--- src/rtl/booth_pkg.sv ---
// booth_pkg
// Shared definitions for the radix-2 Booth multiplier controller:
//   - state_t    : controller state encoding (IDLE, RUN, DONE)
//   - booth_op_t : decode of the Booth pair {Q[0], q_m1} (NOP, ADD, SUB)
//   - DEFAULT_WIDTH : default operand width
//   - booth_decode  : maps the Booth pair onto an operation
package booth_pkg;

  localparam int DEFAULT_WIDTH = 8;

  typedef enum logic [1:0] {
    IDLE = 2'd0,
    RUN  = 2'd1,
    DONE = 2'd2
  } state_t;

  typedef enum logic [1:0] {
    NOP = 2'd0,
    ADD = 2'd1,
    SUB = 2'd2
  } booth_op_t;

  // 01 -> add M, 10 -> subtract M, 00/11 -> leave the accumulator alone.
  function automatic booth_op_t booth_decode(input logic q0, input logic q_m1);
    booth_op_t op;
    // NOTE: op gets a value on every path (default arm) so no latch is implied
    // when this decode is used from combinational logic.
    case ({q0, q_m1})
      2'b01:   op = ADD;
      2'b10:   op = SUB;
      default: op = NOP;
    endcase
    return op;
  endfunction

endpackage

--- src/rtl/booth_mul_ctrl_cond_inv.sv ---
// cond_inv
// Conditional inverter shared by every Booth iteration. Together with the
// adder carry-in it turns "add M" into "subtract M".
// Ports:
//   inv   : 1 -> y = ~value, 0 -> y = value
//   value : WIDTH-bit input word
//   y     : WIDTH-bit output word
module cond_inv #(
  parameter int WIDTH = 9
) (
  input  logic             inv,
  input  logic [WIDTH-1:0] value,
  output logic [WIDTH-1:0] y
);

  // XOR with a replicated control bit is the inverter/pass-through in one gate.
  assign y = value ^ {WIDTH{inv}};

endmodule

--- src/rtl/booth_mul_ctrl.sv ---
// booth_mul_ctrl
// Sequential signed radix-2 Booth multiplier. Operands are accepted over a
// valid/ready handshake, one Booth iteration runs per clock on a shared
// WIDTH+1-bit adder and conditional inverter, and the 2*WIDTH-bit product is
// returned over a second valid/ready handshake.
// Ports:
//   clk          : rising-edge clock
//   rst          : synchronous active-high reset
//   start_valid  : a/b valid
//   start_ready  : operands can be accepted (IDLE only)
//   a, b         : signed multiplicand / multiplier (WIDTH bits)
//   result_valid : product valid (DONE only)
//   result_ready : consumer accepts product
//   product      : signed product a*b (2*WIDTH bits), registered
//   busy         : RUN or DONE
module booth_mul_ctrl
  import booth_pkg::*;
#(
  parameter int WIDTH = DEFAULT_WIDTH
) (
  input  logic               clk,
  input  logic               rst,
  input  logic               start_valid,
  output logic               start_ready,
  input  logic [WIDTH-1:0]   a,
  input  logic [WIDTH-1:0]   b,
  output logic               result_valid,
  input  logic               result_ready,
  output logic [2*WIDTH-1:0] product,
  output logic               busy
);

  localparam int CW = $clog2(WIDTH) + 1;
  localparam logic [CW-1:0] LAST = CW'(WIDTH - 1);

  state_t         state;
  logic [WIDTH:0] m;      // sign-extended multiplicand
  logic [WIDTH:0] acc;    // upper half of the shift register
  logic [WIDTH-1:0] q;    // multiplier / lower half of the product
  logic           q_m1;
  logic [CW-1:0]  cnt;

  // Iteration datapath: decode, conditional invert, add, arithmetic shift.
  booth_op_t      op;
  logic           inv;
  logic [WIDTH:0] m_sel;
  logic [WIDTH:0] addend;
  logic [WIDTH:0] sum;
  logic [WIDTH:0] acc_n;
  logic [WIDTH-1:0] q_n;
  logic           q_m1_n;

  assign op  = booth_decode(q[0], q_m1);
  assign inv = (op == SUB);

  cond_inv #(.WIDTH(WIDTH + 1)) u_cond_inv (
    .inv   (inv),
    .value (m),
    .y     (m_sel)
  );

  // NOP adds zero with no carry-in, so the accumulator passes through.
  // The carry-out of the WIDTH+1-bit sum is dropped; the extra bit already
  // covers the a = -2^(WIDTH-1) case.
  assign addend = (op == NOP) ? '0 : m_sel;
  assign sum    = acc + addend + {{WIDTH{1'b0}}, inv};

  // Arithmetic shift right of {sum, q, q_m1}, replicating the sign bit.
  assign acc_n  = {sum[WIDTH], sum[WIDTH:1]};
  assign q_n    = {sum[0], q[WIDTH-1:1]};
  assign q_m1_n = q[0];

  // Handshake/status outputs depend on registered state only.
  assign start_ready  = (state == IDLE);
  assign result_valid = (state == DONE);
  assign busy         = (state == RUN) || (state == DONE);

  // NOTE: all state here uses non-blocking assignments so every register
  // samples the pre-edge values of the others, matching the hardware.
  always_ff @(posedge clk) begin
    if (rst) begin
      // NOTE: the whole datapath is cleared on reset, not just the FSM, so a
      // reset mid-operation can never leave stale partial results behind.
      state   <= IDLE;
      m       <= '0;
      acc     <= '0;
      q       <= '0;
      q_m1    <= 1'b0;
      cnt     <= '0;
      product <= '0;
    end else begin
      case (state)
        IDLE: begin
          if (start_valid) begin
            m     <= {a[WIDTH-1], a};
            acc   <= '0;
            q     <= b;
            q_m1  <= 1'b0;
            cnt   <= '0;
            state <= RUN;
          end
        end
        RUN: begin
          acc  <= acc_n;
          q    <= q_n;
          q_m1 <= q_m1_n;
          cnt  <= cnt + CW'(1);
          if (cnt == LAST) begin
            product <= {acc_n[WIDTH-1:0], q_n};
            state   <= DONE;
          end
        end
        DONE: begin
          if (result_ready) state <= IDLE;
        end
        default: state <= IDLE;
      endcase
    end
  end

endmodule

--- config.mk ---
export PLATFORM = asap7
export DESIGN_NAME = booth_mul_ctrl
export DESIGN_NICKNAME = d
export VERILOG_FILES = /design/src/rtl/booth_pkg.sv /design/src/rtl/booth_mul_ctrl_cond_inv.sv /design/src/rtl/booth_mul_ctrl.sv
export SDC_FILE = /design/constraint.sdc
export NUM_CORES = 1
export LEC_CHECK = 0
export BUFFER_PORTS_ARGS = -buffer_cell BUFx4_ASAP7_75t_R
export CAP_MARGIN = 30
export CORE_ASPECT_RATIO = 0.9
export CORE_MARGIN = 1
export CORE_UTILIZATION = 33
export CORNER = TC
export DETAILED_ROUTE_END_ITERATION = 7
export GPL_ROUTABILITY_DRIVEN = 1
export PLACE_DENSITY = 0.56
export RECOVER_POWER = 50
export SLEW_MARGIN = 20
export SYNTH_ARGS = -nofsm -noshare
export SYNTH_HDL_FRONTEND = slang
export SYNTH_SLANG_ARGS = --single-unit
--- constraint.sdc ---
# times in ps, capacitances in fF
create_clock -name clk -period 460 [get_ports clk]
set_input_delay 69 -clock clk [delete_from_list [all_inputs] [get_ports clk]]
set_output_delay 69 -clock clk [all_outputs]
set_load 0.5 [all_outputs]
==> impl_metrics.csv, run 1 <==
group,metric,value,unit
clocking,clockBufferDepth,2,
status,status,"finished clean",
grt,grt_use_total,5.73,%
clocking,cts-root-buf,"BUFx4",
floorplan,rows,39,
yosys,syn_inst,318,
sta,finalHoldViolCount,0,
grt,grt-ovfl-total,0,
yosys,synth-seq-cells,47,
yosys,synth_area,41.3,um^2
worst_setup_path,worstSetupEndpointType,"register",
worst_setup_path,cp_common_cell,"FAx1",
detailed_routing,drt_iter0_drc,57,
worst_hold_path,hold_class,"input pin to register",
worst_setup_path,path_cells,"INVx8 -> AND3x1 -> AO21x1 -> FAx1 -> AO221x1 -> AO31x2 -> OR2x2 -> AND3x2 -> OR4x1 -> NAND3x1 -> FAx1 -> BUFx3 -> NAND2x1 -> OA211x2",
floorplan,die_area,174,um^2
grt,grt_pass1_vias,2809,
yosys,synthTopCellsByCount,"47 x DFFHQNx1, 35 x INVx1, 33 x OA211x2",
worst_setup_path,critical_path_buf_inv_count,2,
finish,drive_above_1_share,41.0,%
floorplan,core,124,um^2
detailed_routing,vias,2880,
grt,m2_usage,13.5,%
finish,stdcell_count,429,
sta,clock.fmax,2230,MHz
clocking,ctsHoldBuffers,0,
worst_setup_path,slowest_stage,"DFFHQNx2",
worst_setup_path,max_stage_delay,80,ps
grt,grt_pass1_wl,1.31,mm
worst_setup_path,required,509,ps
finish,fill_cells,634,
sta,finClkSkew,4.37,ps
finish,syn2layout_area_growth,14.3,%
grt,grt_max_degree,26,
clocking,clkLatencyLatePin,60,ps
pwr,power_density,5950,mW/mm^2
detailed_routing,wl_per_cell,1.87,um
sta,post-route-min-period,448,ps
worst_setup_path,worstSetupPathType,"register to register",
yosys,ys_seq_area_share,33.1,%
yosys,synth_top_area_share,33.1,%
pwr,p_leak,43.7,nW
yosys,ys_top_cells_by_area,"DFFHQNx1 33%, OA211x2 9.3%, NAND2x1 6.3%",
finish,utilization,38.1,%
placed_design,place_congestion,0.580,
worst_setup_path,crit_start,"q[0]$_SDFFE_PP0P_",
yosys,async_flop_share,0,%
detailed_routing,drtAntennaViolNets,0,
pwr,vdd_drop_max,1.54,mV
yosys,synth_nets,341,
sta,slew_viol_final,0,
detailed_routing,m3_length,382,um
sta,min_period_over_period,97.3,%
detailed_routing,m4WireLength,42,um
sta,finalSetupViolCount,0,
yosys,synth_most_common_cell,"DFFHQNx1",
clocking,clkTransAtPathRegs,30,ps
yosys,netlist-cell-type-count,35,
floorplan,start_util,33.4,%
detailed_routing,via_per_inst,6.71,
run,cap_violations,0,
sta,rsz0062_at_grt,"yes",
clocking,htreeDepth,2,
grt,grtUsagem4,1.29,%
finish,final_nets,373,
finish,seq_area,13.7,um^2
placed_design,io_buffer_count,38,
worst_setup_path,regToRegStartpoint,"q[0]$_SDFFE_PP0P_",
grt,busiest_layer,"M2",
yosys,yosys_warnings,1,
detailed_routing,post-route-drc-count,0,
floorplan,die_y,12.6,um
floorplan,ios,39,
placed_design,dp_hpwl,595,um
clocking,cts_tree,"built",
finish,multi_input_area,23.7,um^2
sta,tns,0,ps
clocking,clock-sinks,47,
worst_setup_path,critical_path.top_delay_family,"simple AND/OR/NAND/NOR gates",
finish,antenna_cells,0,
worst_setup_path,arrival,497,ps
sta,finalHoldWorstSlack,38.7,ps
pwr,total_power,0.281,mW
detailed_routing,wl,801,um
clocking,cts_buffers,5,
floorplan,die_w,13.8,um
yosys,ys.flop_type,"DFFHQNx1",
sta,worst_pin_slew,156,ps
detailed_routing,drtPass1Iterations,4,
grt,gr-usage-m3,11.2,%
sta,relSlewSlack,51.4,%
worst_setup_path,crit_path_max_fanout,4,
yosys,synth.avg_cell_area,0.130,um^2
placed_design,place_inst,420,
worst_setup_path,cp-start-kind,"register",
yosys,synth_area_leader_cell,"DFFHQNx1",
worst_hold_path,hold_start,"result_ready",
detailed_routing,wl_m2,347,um
## worst paths after layout
kind	to	slack, ps	cells after the start
worst min-delay path	state[1]$_SDFFE_PP0P_	39	3
worst min register to register	q[2]$_SDFFE_PP0P_	63	1
worst max-delay path	product[14]$_SDFFE_PP0P_	12	14
worst max register to register	product[14]$_SDFFE_PP0P_	12	14
## kinds of logic after synthesis
| logic type | after synthesis | synth area share [%] |
|---|---|---|
| AO/OA/AOI/OAI | 107 | 32.1 |
| AND/OR/NAND/NOR | 92 | 20.3 |
| buffers and inverters | 60 | 9.49 |
| flip-flops | 47 | 33.1 |
| XOR/XNOR | 9 | 3.56 |
| adder cells (fa/ha/maj) | 3 | 1.48 |
## cell usage in the layout, fill, tap and decap left out, types with 2 or more instances in the layout
master	synthesis	layout
AND2x2	16	16
AND3x1	8	8
AO21x1	14	14
AO221x1	3	3
AO22x1	7	7
AO31x2	3	3
AO32x1	5	5
AOI211x1	9	9
AOI22x1	5	5
BUFx2	18	3
BUFx3	0	8
BUFx4	0	42
DFFHQNx1	47	46
FAx1	3	3
INVx1	35	36
NAND2x1	30	30
NOR2x1	13	13
NOR3x1	2	2
OA211x2	33	33
OA21x2	19	19
OAI21x1	2	2
OAI22x1	5	5
OR2x2	6	6
OR3x1	9	9
OR4x1	4	4
XNOR2x1	2	2
XNOR2x2	7	7
## state kept, by name, summed over array words and instances, names as in the netlist
register / flops
state: 2
product: 16
acc: 8
m: 8
q: 8
cnt: 4
q_m1: 1
## final cells by class
cell class,count,area share [%]
Tap cell,78,4.81
Clock buffer,7,2.16
Timing Repair Buffer,47,9.78
Multi-Input combinational cell,211,50.2
Inverter,38,3.76
Sequential cell,47,29.0
Clock inverter,1,0.247
## layer usage
layer | share of wire (%) | up-vias
M6 | 0 | 0
M5 | 3.5 | 0
M1 | - | 1167
M3 | 48 | 113
M7 | 0 | -
M2 | 43 | 1569
M4 | 5.2 | 31
## tightest hold or removal path, delay by kind of cell
kind,cells,cell delay [ps]
AND/OR/NAND/NOR,1,17
AO/OA/AOI/OAI,1,9
buffers and inverters,1,20
## report_power, final
| part | internal, mW | total, mW | switching, mW | leakage [nW] |
|---|---|---|---|---|
| Clock | 0.0451 | 0.0876 | 0.0426 | 1.53 |
| Combinational | 0.0293 | 0.0592 | 0.0299 | 31.7 |
| Sequential | 0.127 | 0.134 | 0.00718 | 10.5 |
| Total | 0.201 | 0.281 | 0.0796 | 43.7 |
## timing repair
item / in CTS / in global routing
setup buffers: 1 / 0
endpoints found under the setup margin: 2 / 2
resized for setup: 0 / 1
pin swaps: 1 / 2
## metrics by stage
stage	setup WS, ps	instance area, um^2
after floorplan	0.0745	41.5
after global placement	-3.40	46.1
after detailed placement	-11.2	46.1
after CTS	1.99	47.3
after global routing	-2.15	47.3
final	12.3	47.3
Power figures use the tool's default switching activity.
==> run 2: changes to the inputs <==
Settings changed: RECOVER_POWER 50 to default.
==> run 2 against run 1 <==
  * Worst setup slack about the same
  * Clock skew about the same
  * Power about the same
  * Global-route usage unchanged
  * Cell area up 0.12%
==> impl_metrics.csv, run 2 (synthesis gave the netlist of run 1 again) <==
group,metric,value,unit
sta,finalHoldViolCount,0,
detailed_routing,m3_length,381,um
detailed_routing,drtPass1Iterations,4,
clocking,cts_tree,"built",
floorplan,die_w,13.8,um
worst_hold_path,hold_class,"input pin to register",
finish,final_nets,373,
worst_setup_path,max_stage_delay,80,ps
detailed_routing,wl_m2,344,um
grt,grt_pass1_wl,1.31,mm
placed_design,io_buffer_count,38,
finish,antenna_cells,0,
floorplan,core,124,um^2
worst_setup_path,regToRegStartpoint,"q[0]$_SDFFE_PP0P_",
clocking,cts-root-buf,"BUFx4",
detailed_routing,post-route-drc-count,0,
detailed_routing,topRoutingLayerUsed,"M5",
sta,worst_pin_slew,156,ps
worst_setup_path,worstSetupEndpointType,"register",
finish,fill_cells,638,
clocking,clockBufferDepth,2,
worst_hold_path,hold_start,"rst",
worst_setup_path,crit_start,"q[0]$_SDFFE_PP0P_",
worst_setup_path,worstSetupPathType,"register to register",
sta,tns,0,ps
finish,syn2layout_area_growth,14.4,%
status,status,"finished clean",
floorplan,die_y,12.6,um
pwr,power_density,5940,mW/mm^2
clocking,cts_buffers,5,
sta,clock.fmax,2230,MHz
run,cap_violations,0,
detailed_routing,via_per_inst,6.73,
finish,drive_above_1_share,41.3,%
sta,finalSetupViolCount,0,
clocking,clkLatencyLatePin,60,ps
clocking,clkTransAtPathRegs,30,ps
detailed_routing,wl,799,um
finish,largest_reg_flops,16,
worst_setup_path,slowest_stage,"DFFHQNx2",
worst_setup_path,critical_path.top_delay_family,"simple AND/OR/NAND/NOR gates",
sta,min_period_over_period,97.3,%
detailed_routing,m4WireLength,44,um
worst_setup_path,crit_path_max_fanout,4,
grt,grt_use_total,5.73,%
grt,grt_max_degree,26,
finish,mostFrequentLayoutCell,"DFFHQNx1",
finish,regMostFlops,"product",
sta,post-route-min-period,448,ps
detailed_routing,vias,2886,
clocking,ctsHoldBuffers,0,
detailed_routing,drtAntennaViolNets,0,
sta,finalHoldWorstSlack,35.3,ps
sta,finClkSkew,4.37,ps
pwr,vdd_drop_max,1.54,mV
worst_setup_path,path_cells,"INVx8 -> AND3x1 -> AO21x1 -> FAx1 -> AO221x1 -> AO31x2 -> OR2x2 -> AND3x2 -> OR4x1 -> NAND3x1 -> FAx1 -> BUFx3 -> NAND2x1 -> OA211x2",
worst_setup_path,critical_path_buf_inv_count,2,
worst_setup_path,cp_common_cell,"FAx1",
pwr,p_leak,43.8,nW
worst_setup_path,required,509,ps
floorplan,rows,39,
detailed_routing,drt_iter0_drc,58,
placed_design,place_congestion,0.580,
sta,relSlewSlack,51.2,%
clocking,htreeDepth,2,
finish,most-common-layout-cells,"46 x DFFHQNx1, 43 x BUFx4, 35 x INVx1",
floorplan,ios,39,
grt,grt-ovfl-total,0,
placed_design,dp_hpwl,595,um
floorplan,die_area,174,um^2
worst_setup_path,arrival,497,ps
grt,grt_pass1_vias,2809,
sta,rsz0062_at_grt,"yes",
sta,slew_viol_final,0,
clocking,clock-sinks,47,
worst_setup_path,cp-start-kind,"register",
detailed_routing,wl_per_cell,1.86,um
floorplan,start_util,33.4,%
finish,utilization,38.2,%
## run 2: cell types whose count changed in the layout (fill, tap and decap cells not counted)
cell,previous run,this run
INVx2,1,2
BUFx4,42,43
BUFx2,3,1
INVx1,36,35
BUFx3,8,9
## run 2: worst paths after layout
check / to / depth (start not counted) / slack (ps)
max: product[14]$_SDFFE_PP0P_ / 14 / 12
min: q[1]$_SDFFE_PP0P_ / 2 / 35
max reg2reg: product[14]$_SDFFE_PP0P_ / 14 / 12
min reg2reg: q[2]$_SDFFE_PP0P_ / 1 / 63
## run 2: report_power, final
part / switching, mW / internal (mW) / leakage (nW)
clock network: 0.0425 / 0.0451 / 1.53
registers: 0.00722 / 0.127 / 10.5
logic: 0.0299 / 0.0295 / 31.8
## run 2: timing repair
item / CTS / global route
setup endpoints to repair: 2 / 2
pin swaps: 1 / 2
resized for setup: 0 / 1
setup buffers: 1 / 0
cloned: 0 / 0
## run 2: metal layers
layer / track usage [%] / vias to the layer above
M1: - / 1167
M2: 13.5 / 1567
M3: 11.2 / 121
M4: 1.29 / 31
M5: 2.06 / 0
M6: 0 / 0
M7: 0 / -
## run 2: stage by stage
step | std cells | worst slack, ps | power, mW | area, um^2
floorplan | 318 | 0.0745 | 0.191 | 41.5
global placement | 420 | -3.40 | 0.199 | 46.1
detailed placement | 420 | -11.2 | 0.199 | 46.1
CTS | 429 | 1.99 | 0.284 | 47.3
global route | 429 | -2.15 | 0.291 | 47.3
finish | 429 | 12.3 | 0.281 | 47.3
## run 2: cell type report
type / instances / area, um^2 / area share (%)
multi-input combinational: 211 / 23.7 / 50.1
sequential: 47 / 13.7 / 29.0
timing repair buffer: 47 / 4.67 / 9.86
tap: 78 / 2.27 / 4.81
inverter: 38 / 1.79 / 3.79
clock buffer: 7 / 1.02 / 2.16
clock inverter: 1 / 0.117 / 0.247
==> run 3: changes to the inputs <==
Settings changed: SYNTH_HIERARCHICAL from default to 1, SYNTH_MINIMUM_KEEP_SIZE from default to 0.
==> run 3 against run 2 <==
  * First-iteration DRC count increased by 55%
  * Utilization is 0.20 points higher
  * Critical path depth down 1
  * Combinational power rose by 6.1%
  * Worst setup slack improved by 5.1 ps
  * Final cell count is 1.9% lower
  * Count of clock-buffer cells in the layout grew 1
  * Non-clock buffer count fell by 3
  * Synthesized area fell by 5.1%
  * Critical path type unchanged
  * Highest routed layer unchanged
==> impl_metrics.csv, run 3 <==
group,metric,value,unit
yosys,ys_seq_area_share,34.9,%
yosys,synth_most_common_cell,"INVx1",
worst_setup_path,cp-start-kind,"register",
placed_design,dpl_worst_slack,13.5,ps
clocking,clockBufferDepth,2,
sta,rsz0062_at_grt,"no",
floorplan,die_area,167,um^2
sta,post-route-min-period,443,ps
finish,antenna_cells,0,
grt,grtUsagem4,1.91,%
run,cap_violations,0,
finish,seq_area,13.7,um^2
finish,fill_cells,604,
grt,grt_pass1_wl,1.22,mm
clocking,htreeDepth,2,
floorplan,start_util,33.4,%
finish,utilization,38.4,%
grt,grt_max_degree,24,
worst_setup_path,r2r-end,"acc[6]$_SDFFE_PP0P_",
sta,finClkSkew,3.31,ps
yosys,synth_top_area_share,34.9,%
detailed_routing,vias,2751,
yosys,ys_top_cells_by_area,"DFFHQNx1 35%, OA211x2 8.0%, INVx1 6.4%",
placed_design,place_inst,413,
yosys,netlist-cell-type-count,36,
yosys,synth_area_leader_cell,"DFFHQNx1",
yosys,synth_nets,335,
clocking,cts_resized,0,
finish,most-common-layout-cells,"57 x INVx1, 47 x DFFHQNx1, 43 x BUFx4",
detailed_routing,wl_per_cell,1.78,um
worst_hold_path,holdPathStages,2,
worst_setup_path,worstSetupEndpointType,"register",
yosys,yosys_warnings,33,
pwr,vdd_drop_max,1.63,mV
finish,final_cell_area,45.1,um^2
finish,syn2layout_area_growth,14.9,%
placed_design,place_congestion,0.538,
floorplan,core,117,um^2
grt,grt_use_total,5.74,%
worst_hold_path,hold_start,"rst",
clocking,clkLatencyLatePin,58,ps
clocking,cts_buffers,5,
floorplan,die_y,12.3,um
finish,mostFrequentLayoutCell,"INVx1",
yosys,syn_inst,312,
finish,largest_reg_flops,16,
detailed_routing,drtAntennaViolNets,0,
sta,worst_pin_slew,119,ps
grt,gr-usage-m3,10.1,%
worst_setup_path,regToRegStartpoint,"q_m1$_SDFFE_PP0P_",
yosys,synth-seq-cells,47,
grt,grt_pass1_vias,2601,
yosys,synth.avg_cell_area,0.126,um^2
sta,clock.fmax,2260,MHz
placed_design,placed_cell_area,44.3,um^2
detailed_routing,wl,751,um
yosys,synth_area,39.2,um^2
detailed_routing,drt_iter0_drc,90,
grt,grt-ovfl-total,0,
worst_hold_path,hold_class,"input pin to register",
clocking,clkTransAtPathRegs,26,ps
floorplan,die_w,13.5,um
worst_setup_path,crit_path_max_fanout,3,
worst_setup_path,worstSetupPathType,"register to register",
finish,multi_input_area,21.4,um^2
sta,finalSetupViolCount,0,
worst_setup_path,rr_worst_depth,13,
sta,relSlewSlack,62.7,%
clocking,cts-root-buf,"BUFx4",
yosys,synthTopCellsByCount,"57 x INVx1, 47 x DFFHQNx1, 27 x OA211x2",
sta,slew_viol_final,0,
worst_setup_path,ff2ff_setup_slack,17,ps
detailed_routing,post-route-drc-count,0,
clocking,cts_tree,"built",
yosys,async_flop_share,0,%
placed_design,io_buffer_count,38,
finish,regMostFlops,"product",
grt,m2_usage,14.3,%
detailed_routing,via_per_inst,6.53,
worst_setup_path,arrival,490,ps
sta,worst_slack,17.4,ps
grt,busiest_layer,"M2",
sta,min_period_over_period,96.2,%
clocking,clock-sinks,47,
clocking,ctsHoldBuffers,0,
status,status,"finished clean",
worst_setup_path,required,507,ps
clocking,post-cts-setup-buffers,0,
finish,stdcell_count,421,
pwr,p_leak,42.4,nW
placed_design,dp_hpwl,553,um
pwr,power_density,5850,mW/mm^2
floorplan,rows,38,
floorplan,ios,39,
worst_hold_path,holdPathEnd,"q[7]$_SDFFE_PP0P_",
sta,finalHoldViolCount,0,
finish,final_nets,367,
detailed_routing,drtPass1Iterations,3,
yosys,ys.flop_type,"DFFHQNx1",
finish,drive_above_1_share,37.4,%
-- run 3: cell types whose count changed after synthesis, moves of 8 or more --
cell     before  now
INVx1        35   57
NAND2x1      30   15
AND3x1        8   19
OA21x2       19    8
NOR2x1       13    4
XOR2x1        0    9
AO21x1       14   22
-- run 3: per-stage QoR --
| step | hold slack [ps] | TNS, ps | power (mW) |
|---|---|---|---|
| after floorplan | 54.0 | -1.14 | 0.193 |
| after global placement | 55.8 | 0 | 0.199 |
| after detailed placement | 57.6 | 0 | 0.200 |
| after CTS | 37.5 | 0 | 0.265 |
| after global routing | 37.3 | 0 | 0.272 |
| final | 39.5 | 0 | 0.263 |
-- run 3: worst max-delay path by stage --
stage                                  from  depth (start not counted)             endpoint
after global placement    q_m1$_SDFFE_PP0P_                         13  acc[6]$_SDFFE_PP0P_
after CTS                 q_m1$_SDFFE_PP0P_                         13  acc[6]$_SDFFE_PP0P_
final                     q_m1$_SDFFE_PP0P_                         13  acc[6]$_SDFFE_PP0P_
after detailed placement  q_m1$_SDFFE_PP0P_                         13  acc[6]$_SDFFE_PP0P_
after floorplan           q[0]$_SDFFE_PP0P_                         15  acc[6]$_SDFFE_PP0P_
after global routing      q_m1$_SDFFE_PP0P_                         13  acc[6]$_SDFFE_PP0P_
-- run 3: kinds of logic after synthesis --
family                     after synthesis  synth area share, %
xor gates and xnor gates                22                 9.36
buffers and inverters                   77                 10.8
adders and majority gates                4                 1.90
AOI/OAI and AO/OA                       94                 27.6
DFF                                     47                 34.9
and+or+nand+nor                         68                 15.4
-- run 3: routing by layer --
metal / wire length (um) / share of wire, %
M6: 0 / 0
M3: 329 / 44
M2: 340 / 45
M5: 27 / 3.6
M4: 53 / 7.1
M7: 0 / 0
-- run 3: area by class of cell --
cell class              count  area share (%)
clock buffers               8            1.81
multi-input cells         188            47.4
flip-flops and latches     47            30.4
well taps                  76            4.92
inverters                  58            5.69
repair buffers             44            9.77
-- run 3: worst max-delay path, stage by stage (launching register included) --
cell and delay (ps):
DFFHQNx1 67, AND2x4 31, XOR2x1 24, AND2x2 22, FAx1 32, FAx1 43
FAx1 42, INVx1 18, AO32x1 36, OA31x2 28, AOI22x1 15, AO21x1 24
XNOR2x1 24, AO32x1 25
-- run 3: power breakdown --
group	switching, mW	internal (mW)
sequential	0.00426	0.127
clock	0.0393	0.0298
combinational	0.0322	0.0308
total	0.0758	0.188
